**src/rtl/phase_seq_if.sv**
```systemverilog
// Instruction-memory request/acknowledge port of the phase sequencer.
interface phase_seq_if #(
  parameter int PC_W = 16
);
  logic            imem_req;
  logic [PC_W-1:0] imem_addr;
  logic            imem_ack;
  logic [15:0]     imem_rdata;

  modport master (
    output imem_req,
    output imem_addr,
    input  imem_ack,
    input  imem_rdata
  );

  modport slave (
    input  imem_req,
    input  imem_addr,
    output imem_ack,
    output imem_rdata
  );
endinterface

```
**src/rtl/phase_seq.sv**
```systemverilog
// Four-phase instruction sequencer: fetch, decode, execute, writeback.
// Define PHASE_SEQ_RETIRE_CNT_EN to build the retired-instruction counter.
module phase_seq #(
  parameter int              PC_W     = 16,
  parameter logic [PC_W-1:0] RESET_PC = '0
) (
  input  logic             CLK,
  input  logic             RSTN,
  phase_seq_if.master      imem,
  output logic [3:0]       ph,
  output logic [15:0]      ir,
  output logic [PC_W-1:0]  pc,
  input  logic [15:0]      alu_q,
  input  logic             br_ld,
  input  logic             wb_en,
  output logic             rf_we,
  input  logic             halt,
  output logic             run,
  output logic [15:0]      retired
);

  typedef enum logic [3:0] {
    IDLE = 4'b0000,
    PH0  = 4'b0001,
    PH1  = 4'b0010,
    PH2  = 4'b0100,
    PH3  = 4'b1000
  } phase_e;

  phase_e          state_q, state_d;
  logic [15:0]     ir_q, ir_d;
  logic [PC_W-1:0] pc_q, pc_d;
  logic            req_q, req_d;

  always_ff @(posedge CLK or negedge RSTN) begin
    if (!RSTN) begin
      state_q <= IDLE;
      ir_q    <= '0;
      pc_q    <= RESET_PC;
      req_q   <= 1'b0;
    end else begin
      state_q <= state_d;
      ir_q    <= ir_d;
      pc_q    <= pc_d;
      req_q   <= req_d;
    end
  end

  // An ack only counts in PH0, so a stray ack with no request is ignored.
  always_comb begin
    state_d = state_q;
    ir_d    = ir_q;
    pc_d    = pc_q;
    unique case (state_q)
      IDLE: if (!halt) state_d = PH0;
      PH0: begin
        if (imem.imem_ack) begin
          ir_d    = imem.imem_rdata;
          pc_d    = pc_q + 1'b1;
          state_d = PH1;
        end
      end
      PH1: state_d = PH2;
      PH2: state_d = PH3;
      PH3: begin
        if (br_ld) pc_d = alu_q[PC_W-1:0];
        state_d = halt ? IDLE : PH0;
      end
      default: state_d = IDLE;
    endcase
    req_d = (state_d == PH0);
  end

  always_comb begin
    ph             = state_q;
    run            = (state_q != IDLE);
    rf_we          = wb_en && (state_q == PH3);
    ir             = ir_q;
    pc             = pc_q;
    imem.imem_req  = req_q;
    imem.imem_addr = pc_q;
  end

`ifdef PHASE_SEQ_RETIRE_CNT_EN
  logic [15:0] ret_q;

  always_ff @(posedge CLK or negedge RSTN) begin
    if (!RSTN)               ret_q <= '0;
    else if (state_q == PH3) ret_q <= ret_q + 16'd1;
  end

  assign retired = ret_q;
`else
  assign retired = 16'h0000;
`endif

endmodule
```
**src/flat_wrapper.sv**
```systemverilog
// flat-port wrapper written by rule: the top's interface ports become plain ports
module phase_seq_flat 
#(
  parameter int              PC_W     = 16,
  parameter logic [PC_W-1:0] RESET_PC = '0
)
  (CLK, RSTN, ph, ir, pc, alu_q, br_ld, wb_en, rf_we, halt, run, retired, imem_imem_req, imem_imem_addr, imem_imem_ack, imem_imem_rdata);
  phase_seq_if #(.PC_W(PC_W)) imem_i ();
  input  logic CLK;
  input  logic RSTN;
  output logic [3:0] ph;
  output logic [15:0] ir;
  output logic [PC_W-1:0] pc;
  input  logic [15:0] alu_q;
  input  logic br_ld;
  input  logic wb_en;
  output logic rf_we;
  input  logic halt;
  output logic run;
  output logic [15:0] retired;
  output wire logic [$bits(imem_i.imem_req)-1:0] imem_imem_req;
  output wire logic [$bits(imem_i.imem_addr)-1:0] imem_imem_addr;
  input wire logic [$bits(imem_i.imem_ack)-1:0] imem_imem_ack;
  input wire logic [$bits(imem_i.imem_rdata)-1:0] imem_imem_rdata;
  assign imem_imem_req = imem_i.imem_req;
  assign imem_imem_addr = imem_i.imem_addr;
  assign imem_i.imem_ack = imem_imem_ack;
  assign imem_i.imem_rdata = imem_imem_rdata;
  phase_seq #(.PC_W(PC_W), .RESET_PC(RESET_PC)) u_core (.CLK(CLK), .RSTN(RSTN), .imem(imem_i), .ph(ph), .ir(ir), .pc(pc), .alu_q(alu_q), .br_ld(br_ld), .wb_en(wb_en), .rf_we(rf_we), .halt(halt), .run(run), .retired(retired));
endmodule
```
**config.mk**
```make
export PLATFORM = asap7
export DESIGN_NAME = phase_seq_flat
export DESIGN_NICKNAME = d
export VERILOG_FILES = /design/src/rtl/phase_seq_if.sv /design/src/rtl/phase_seq.sv /design/src/flat_wrapper.sv
export SDC_FILE = /design/constraint.sdc
export NUM_CORES = 1
export LEC_CHECK = 0
export ABC_CLOCK_PERIOD_IN_PS = 405
export BUFFER_PORTS_ARGS = -buffer_cell BUFx3_ASAP7_75t_R
export CAP_MARGIN = 40
export CORE_MARGIN = 1.2
export CORE_UTILIZATION = 53
export CORNER = TC
export DETAILED_ROUTE_END_ITERATION = 16
export GPL_ROUTABILITY_DRIVEN = 0
export GPL_TIMING_DRIVEN = 0
export PLACE_DENSITY = 0.87
export REMOVE_ABC_BUFFERS = 1
export SYNTH_ARGS = -nofsm -noshare
export SYNTH_HDL_FRONTEND = slang
export SYNTH_SLANG_ARGS = --single-unit
```
**constraint.sdc**
```tcl
# times in ps, capacitances in fF
create_clock -name CLK -period 405 [get_ports CLK]
set_clock_uncertainty 20 [all_clocks]
set_input_delay 101.25 -clock CLK [delete_from_list [all_inputs] [get_ports CLK]]
set_output_delay 101.25 -clock CLK [all_outputs]
set_load 5 [all_outputs]
```
==> results of run 1 <==
[kinds of logic after synthesis]
family / after synthesis / synth area share, %
AOI/OAI and AO/OA: 68 / 22.7
buffers and inverters: 86 / 17.2
DFF: 36 / 43.4
other: 2 / 0.278
and+or+nand+nor: 57 / 16.4
[routing by layer]
metal	vias to the layer above	wire [um]	track usage, %
M3	237	333	17.1
M6	0	0	0
M4	61	129	6.01
M7	-	0	0
M1	953	-	-
M5	0	52	3.93
M2	1312	200	14.8
[worst paths after layout]
kind / to / startpoint / cells past startpoint
min in group CLK: u_core.ir[14]$_DFFE_PN0P_ / imem_imem_rdata[14] / 2
worst min-delay path: u_core.imem.imem_addr[4]$_DFFE_PN0P_ / RSTN / 1
max in group asynchronous: u_core.ir[4]$_DFFE_PN0P_ / RSTN / 1
worst max register to register: u_core.imem.imem_addr[10]$_DFFE_PN0P_ / u_core.ph[0]$_DFF_PN0_ / 5
worst min register to register: u_core.imem.imem_addr[5]$_DFFE_PN0P_ / u_core.imem.imem_addr[5]$_DFFE_PN0P_ / 1
worst max-delay path: rf_we / u_core.ph[0]$_DFF_PN0_ / 3
[cells in the final DEF, fill, tap and decap left out, drive strengths merged]
cell         n
INV         43
AO32         4
AOI22        1
NAND2        2
OR2          4
NOR2         7
DFFASRHQN   36
AO21        32
AOI21        4
OA211        1
AO22        11
OA22         1
AND4         4
AND3         7
TIEHI       36
BUF        101
TIELO       16
OR4          7
AND2        19
OAI21        3
OA21        10
OR5          1
OR3          7
OAI22        1
[worst register-to-register path, stage delays in order (launching register included)]
cell and delay, ps:
DFFASRHQNx1 99, NAND2x1 38, OR3x1 76, AND3x1 57
AO32x1 28, AO22x2 24
[registers in the layout, indices dropped and copies added, names as in the netlist]
signal                 flops
u_core.ph                  4
u_core.ir                 16
u_core.imem.imem_addr     16
[timing repair]
| action | CTS | global route |
|---|---|---|
| hold buffers | 0 | 0 |
| setup buffers | 0 | 1 |
| cloned | 1 | 0 |
| gates resized for setup | 1 | 0 |
| setup endpoints to repair | 1 | 1 |
[Yosys cell counts, drive strengths merged]
| cell | instances |
|---|---|
| OR2 | 4 |
| TIELO | 1 |
| OR3 | 7 |
| AND2 | 19 |
| AO22 | 11 |
| OA211 | 1 |
| DFFASRHQN | 36 |
| INV | 43 |
| OR4 | 7 |
| TIEHI | 1 |
| OR5 | 1 |
| OA21 | 10 |
| BUF | 43 |
| AND3 | 7 |
| NOR2 | 7 |
| OAI22 | 1 |
| OAI21 | 3 |
| AOI22 | 1 |
| AO32 | 4 |
| AND4 | 3 |
| AOI21 | 4 |
| NAND2 | 2 |
| OA22 | 1 |
| AO21 | 32 |
[power by group]
part / switching, W / internal, W
Clock: 0.0000326 / 0.0000256
Sequential: 0.0000335 / 0.000153
Combinational: 0.000224 / 0.000162
Total: 0.000290 / 0.000340
[metrics by stage]
stage	instance area (um2)	total power, W	hold WS (ps)	setup WS [ps]
CTS	40.6	0.000631	38.1	5.79
finish	40.7	0.000630	36.8	9.79
floorplan	30.2	0.000448	44.7	39.1
global placement	39.8	0.000567	49.9	18.7
detailed placement	39.8	0.000572	51.0	17.4
global route	40.7	0.000650	34.4	2.42
[final cells by class]
class	instances	area (um2)
Sequential cell	36	13.6
Inverter	43	1.97
Tap cell	54	1.57
Tie cell	52	2.27
Clock buffer	8	0.685
Fill cell	310	14.8
Timing Repair Buffer	93	8.14
Multi-Input combinational cell	126	12.4
==> metrics.cfg, run 1 <==
[logic_synthesis]
yosys_warnings = 1
synth_top_cells_by_area = DFFASRHQNx1, AO21x1, BUFx2
synthDistinctLibCells = 30
synthesis.area_per_instance_um2 = 0.126
netlist.top_cell.by_area = DFFASRHQNx1
synth.yosys.seq_area_share_pct = 43.4
synth.cell_area_um2 = 31.4
postSynthRegisterBits = 36
synthDominantCellAreaShare_pct = 43.4
synthCells = 249

[timing]
finalHoldViolCount = 0
setup-violations-final = 0
final.period_utilization_pct = 97.6
rsz_0062_raised_after_global_routing = false
total_negative_setup_slacks_ps = 0
finalMaxSlewViolations = 0
worst_slew_pin_slew_ps = 140
slew_headroom_pct = 56.1
timing.final.crit_period_ps = 395
max_freq_ghz = 2.53

[grt]
grt_start_max_net_pins = 37
grtUsageTotal_pct = 8.49
vias_in_the_first_global_route = 2523
first_pass_grt_wire_length_mm = 1.11
grt_remaining_overflow = 0

[cts]
clkLatencyLatePin_ps = 52
clock_root_cell = BUFx2
path_clk_slew_ps = 30
cts_tree = done
cts_buffers = 5
clock_sinks = 36
htree_levels = 2
clock_tree.buffer_depth = 2

[pwr]
vdd_ir_drop_max_v = 0.00267
p_leak_nw = 31.9
power_density_mw_per_mm2 = 15500

[final_layout]
flow.area_growth_from_synthesis_pct = 29.4
finalCoreUtilization_pct = 73.3
post_route_cells_drive_above_1_share_pct = 40.5
nNetsFinal = 395
antennaDiodeCount = 0
final-instance-count-excl-fill = 412

[place]
detailed_place_hpwl_um = 545
dpl.cell_count = 402
place.port_buffers = 92

[worst_setup_path]
timing.critical_path.slowest_cell_delay_ps = 99
cp_top_delay_family = flip-flops
timing.critical_path.from_type = flip-flop
reg2reg_slack_ps = 50
critical_setup_path_kind = flip-flop to primary output
worstPathRequired_ps = 284
crit_fanout = 11
crit_path_cell_trace = AND4x2, AND2x2, BUFx3
crit_buf_inv = 1
crit_path_end_kind = primary output
critical_path_slowest_stage_cell = DFFASRHQNx1
critical_path_data_arrival_time_ps = 274

[floorplan]
initial_core_util_pct = 56.7
die_w_um = 10.1
die-area_um2 = 102
die_height_um = 10.1
floorplan.core_area_um2 = 55.5
io_pins = 109
core.rowCount = 27

[flow_run]
timing.max_cap.violations = 0

[drt]
detailroute.via_count = 2563
detailed_routing_iteration_count_for_the_pre_antenna_repair_pass = 3
drt-wirelength-per-cell_um = 1.74
initialDrtViolationCount = 18
avgViaCountPerCell = 6.22
postRouteWirelength_um = 716
ant_nets = 0
route.detailed.drc = 0

[hold_path]
hp-class = primary input to asynchronous set/reset pin

[outcome]
result_of_the_run = finished clean

(Power assumes the default switching activity.)
==> run 2: changes to the inputs <==
CORE_UTILIZATION = 45   (was 53)
PLACE_DENSITY = 0.76   (was 0.87)
==> run 2 against run 1 <==
  * Sequential share of layout area decreased by 0.29 points
  * Power rose by 0.13%
  * Global-route usage down 0.87 points
  * Final area rose by 0.86%
  * Critical path depth rose by 1
  * Worst hold slack got worse by 3.5 ps
  * First-iteration DRC count increased to 3.1 times the previous value
  * Largest cell class unchanged
  * Highest routed layer unchanged
==> metrics.cfg, run 2 (synthesized netlist as in run 1, its figures left out) <==
[outcome]
result_of_the_run = finished clean

[timing]
worst_slew_pin_slew_ps = 139
finalHoldWorstSlack_ps = 33.3
finalHoldViolCount = 0
rsz_0062_raised_after_global_routing = false
max_freq_ghz = 2.59
slew_headroom_pct = 56.5
final.period_utilization_pct = 95.3
timing.final.crit_period_ps = 386
setup-violations-final = 0
finalMaxSlewViolations = 0
post-route-worst-setup-slack_ps = 19.0
total_negative_setup_slacks_ps = 0

[floorplan]
io_pins = 109
die_height_um = 10.8
floorplan.core_area_um2 = 67.4
die-area_um2 = 116
core.rowCount = 30
die_w_um = 10.8
initial_core_util_pct = 46.7

[cts]
clock_root_cell = BUFx2
cts_buffers = 5
cts_tree = done
path_clk_slew_ps = 32
htree_levels = 2
clock_tree.buffer_depth = 2
clock_sinks = 36
clkLatencyLatePin_ps = 51
hold_buffers = 0

[drt]
ant_nets = 0
route.detailed.drc = 0
avgViaCountPerCell = 6.01
initialDrtViolationCount = 56
postRouteWirelength_um = 720
detailroute.via_count = 2525
drt-wirelength-per-cell_um = 1.71
detailed_routing_iteration_count_for_the_pre_antenna_repair_pass = 4

[worst_setup_path]
crit_fanout = 7
crit_path_end_kind = primary output
worstPathRequired_ps = 284
timing.critical_path.from_type = flip-flop
critical_path_data_arrival_time_ps = 265
critical_setup_path_kind = flip-flop to primary output

[final_layout]
layout_common_cells = BUFx3, INVx1, DFFASRHQNx1, TIEHIx1, AO21x1
antennaDiodeCount = 0
nNetsFinal = 397
flow.area_growth_from_synthesis_pct = 30.6
fillers = 394
layout.cells.most_common = BUFx3
finalCoreUtilization_pct = 61.0
final-instance-count-excl-fill = 420
post_route_cells_drive_above_1_share_pct = 40.8

[place]
dpl.cell_count = 408
post-place-ws_ps = 16.7
place.port_buffers = 92
detailed_place_hpwl_um = 543

[grt]
m2_track_demand_over_resource_pct = 15.0
globalRoute.busiestLayer = M2
grt_start_max_net_pins = 37
first_pass_grt_wire_length_mm = 1.13
vias_in_the_first_global_route = 2469
grt_use_m4_pct = 4.88
groute.layer.m3.usage_pct = 14.3
grt_remaining_overflow = 0
grtUsageTotal_pct = 7.62

[pwr]
vdd_ir_drop_max_v = 0.00261
p_leak_nw = 32.2
power_density_mw_per_mm2 = 15400

[flow_run]
timing.max_cap.violations = 0

[hold_path]
hp-class = primary input to asynchronous set/reset pin

[run 2: path summary, 6_finish.rpt]
path	cells after the start	end	slack, ps	start
max	4	rf_we	19	u_core.ph[3]$_DFF_PN0_
min	1	u_core.imem.imem_addr[15]$_DFFE_PN0P_	33	RSTN
max reg2reg	5	u_core.imem.imem_addr[10]$_DFFE_PN0P_	52	u_core.ph[0]$_DFF_PN0_
min reg2reg	1	u_core.imem.imem_addr[5]$_DFFE_PN0P_	50	u_core.imem.imem_addr[5]$_DFFE_PN0P_
max in group asynchronous	1	u_core.ir[8]$_DFFE_PN0P_	292	RSTN
min in group CLK	2	u_core.ir[1]$_DFFE_PN0P_	43	imem_imem_rdata[1]
[run 2: layer usage]
| metal | vias to the layer above | wire length (um) |
|---|---|---|
| M3 | 211 | 321 |
| M5 | 0 | 52 |
| M1 | 957 | - |
| M6 | 0 | 0 |
| M4 | 54 | 119 |
| M7 | - | 0 |
| M2 | 1303 | 227 |
[run 2: final cells by class]
class	instances	area (um2)	share of cell area, %
Clock buffer	8	0.685	1.67
Multi-Input combinational cell	126	12.4	30.3
Tap cell	60	1.75	4.26
Sequential cell	36	13.6	33.2
Tie cell	52	2.27	5.54
Timing Repair Buffer	95	8.31	20.2
Inverter	43	1.97	4.79
[run 2: worst max-delay path, cell delays in order, from the launching register on]
cell and delay [ps]:
DFFASRHQNx1 85, INVx2 27, AND4x2 51, AND2x2 27, BUFx3 22
[run 2: per-stage QoR]
stage	cell area [um2]	total power, W
2_1_floorplan	30.2	0.000448
3_3_place_gp	40.0	0.000569
3_5_place_dp	40.0	0.000572
4_1_cts	40.8	0.000632
5_1_grt	41.1	0.000653
6_report	41.1	0.000631
[run 2: repair_timing]
action                                  4_1_cts  5_1_grt
setup buffers                                 0        3
endpoints found under the setup margin        1        1
gates cloned                                  1        0
endpoints found under the hold margin         0        0
resized for setup                             1        0
[run 2: power by group]
part	switching [W]	total, W	internal (W)
sequential	0.0000338	0.000187	0.000153
combinational	0.000222	0.000385	0.000162
clock	0.0000334	0.0000591	0.0000256
==> run 3: changes to the inputs <==
CTS_BUF_LIST = BUFx8_ASAP7_75t_R   (was not set)
==> run 3 against run 2 <==
  * Maximum frequency decreased by 1.3%
  * Global-route usage about the same
  * Worst setup slack got worse by 5.0 ps
  * Via count unchanged
  * Cell count decreased by 0.71%
  * Worst hold slack improved by 8.9 ps
  * Non-clock buffer count decreased by 3
  * Sequential power about the same
  * Sequential share of layout area decreased by 0.15 points
  * Count of clock-buffer cells in the layout decreased by 2
  * Register-to-register slack improved by 2 ps
  * Critical path type unchanged
==> metrics.cfg, run 3 (synthesized netlist as in run 1, its figures left out) <==
[timing]
finalHoldWorstSlack_ps = 42.2
setup-violations-final = 0
timing.final.crit_period_ps = 391
post-route-worst-setup-slack_ps = 14.0
finalHoldViolCount = 0
worst_slew_pin_slew_ps = 145
total_negative_setup_slacks_ps = 0
slew_headroom_pct = 54.6
rsz_0062_raised_after_global_routing = false
final.period_utilization_pct = 96.5
max_freq_ghz = 2.56
finalMaxSlewViolations = 0

[drt]
drt-wirelength-per-cell_um = 1.72
ant_nets = 0
avgViaCountPerCell = 6.06
postRouteWirelength_um = 719
route.detailed.drc = 0
initialDrtViolationCount = 54
detailroute.via_count = 2525
detailed_routing_iteration_count_for_the_pre_antenna_repair_pass = 4

[final_layout]
layout.cells.most_common = BUFx3
nNetsFinal = 394
layout_common_cells = BUFx3, INVx1, DFFASRHQNx1, TIEHIx1, AO21x1
post_route_cells_drive_above_1_share_pct = 39.8
flow.area_growth_from_synthesis_pct = 31.2
antennaDiodeCount = 0

[worst_setup_path]
worstPathRequired_ps = 284
cp_top_delay_family = simple AND/OR/NAND/NOR gates
critical_path_data_arrival_time_ps = 270
timing.critical_path.from_type = flip-flop
crit_buf_inv = 2
crit_path_end_kind = primary output
timing.critical_path.slowest_cell_delay_ps = 81
critical_path_slowest_stage_cell = DFFASRHQNx1
critical_setup_path_kind = flip-flop to primary output
crit_path_cell_trace = INVx2, AND4x2, AND2x2, BUFx3
crit_fanout = 11

[cts]
cts_tree = done
path_clk_slew_ps = 14
htree_levels = 2
clock_root_cell = BUFx8
clock_tree.buffer_depth = 2
clkLatencyLatePin_ps = 47
hold_buffers = 0
clock_sinks = 36
cts_buffers = 5

[floorplan]
io_pins = 109
die-area_um2 = 116
die_height_um = 10.8
floorplan.core_area_um2 = 67.4
initial_core_util_pct = 46.7
core.rowCount = 30
die_w_um = 10.8

[grt]
grtUsageTotal_pct = 7.63
first_pass_grt_wire_length_mm = 1.13
grt_remaining_overflow = 0
grt_start_max_net_pins = 37
vias_in_the_first_global_route = 2475

[place]
post-place-ws_ps = 16.7
detailed_place_hpwl_um = 543
place.port_buffers = 92

[flow_run]
timing.max_cap.violations = 0

[pwr]
p_leak_nw = 32.4
power_density_mw_per_mm2 = 15900
post-layout-total-power_w = 0.000657
vdd_ir_drop_max_v = 0.00271

[outcome]
result_of_the_run = finished clean

[hold_path]
hp-class = primary input to asynchronous set/reset pin

## run 3: repair_timing
action,CTS,global route
gates resized for setup,1,0
hold endpoints to repair,0,0
setup buffers,0,0
endpoints found under the setup margin,1,0
## run 3: area by class of cell
class,instances,area [um2]
Tie cell,52,2.27
Multi-Input combinational cell,126,12.4
Clock buffer,6,1.05
Tap cell,60,1.75
Inverter,43,1.97
Clock inverter,2,0.0875
Fill cell,392,26.1
Sequential cell,36,13.6
Timing Repair Buffer,92,8.05
## run 3: per-layer routing
metal  wire length [um]  global-route usage (%)
M2                  227                    14.9
M3                  323                    14.4
M4                  116                    4.88
M5                   52                    3.55
M6                    0                       0
M7                    0                       0
## run 3: per-stage QoR
| stage | util [%] | std cells | cell area, um2 |
|---|---|---|---|
| detailed placement | 59.4 | 408 | 40.0 |
| global route | 61.2 | 417 | 41.2 |
| finish | 61.2 | 417 | 41.2 |
| floorplan | - | 256 | 30.2 |
| CTS | 61.2 | 417 | 41.2 |
| global placement | 59.4 | 408 | 40.0 |
## run 3: power by group
group | switching, W | internal [W]
clock network | 0.0000352 | 0.0000511
registers | 0.0000336 | 0.000154
logic | 0.000222 | 0.000161
## run 3: worst paths after layout
path / startpoint / to / slack, ps / depth (start not counted)
min in group CLK: u_core.imem.imem_addr[5]$_DFFE_PN0P_ / u_core.imem.imem_addr[5]$_DFFE_PN0P_ / 51 / 1
setup / recovery: u_core.ph[3]$_DFF_PN0_ / rf_we / 14 / 4
hold / removal: RSTN / u_core.imem.imem_addr[15]$_DFFE_PN0P_ / 42 / 1
setup reg to reg: u_core.ph[0]$_DFF_PN0_ / u_core.imem.imem_addr[10]$_DFFE_PN0P_ / 53 / 5
hold reg to reg: u_core.imem.imem_addr[5]$_DFFE_PN0P_ / u_core.imem.imem_addr[5]$_DFFE_PN0P_ / 51 / 1
max in group asynchronous: RSTN / u_core.ir[8]$_DFFE_PN0P_ / 287 / 1
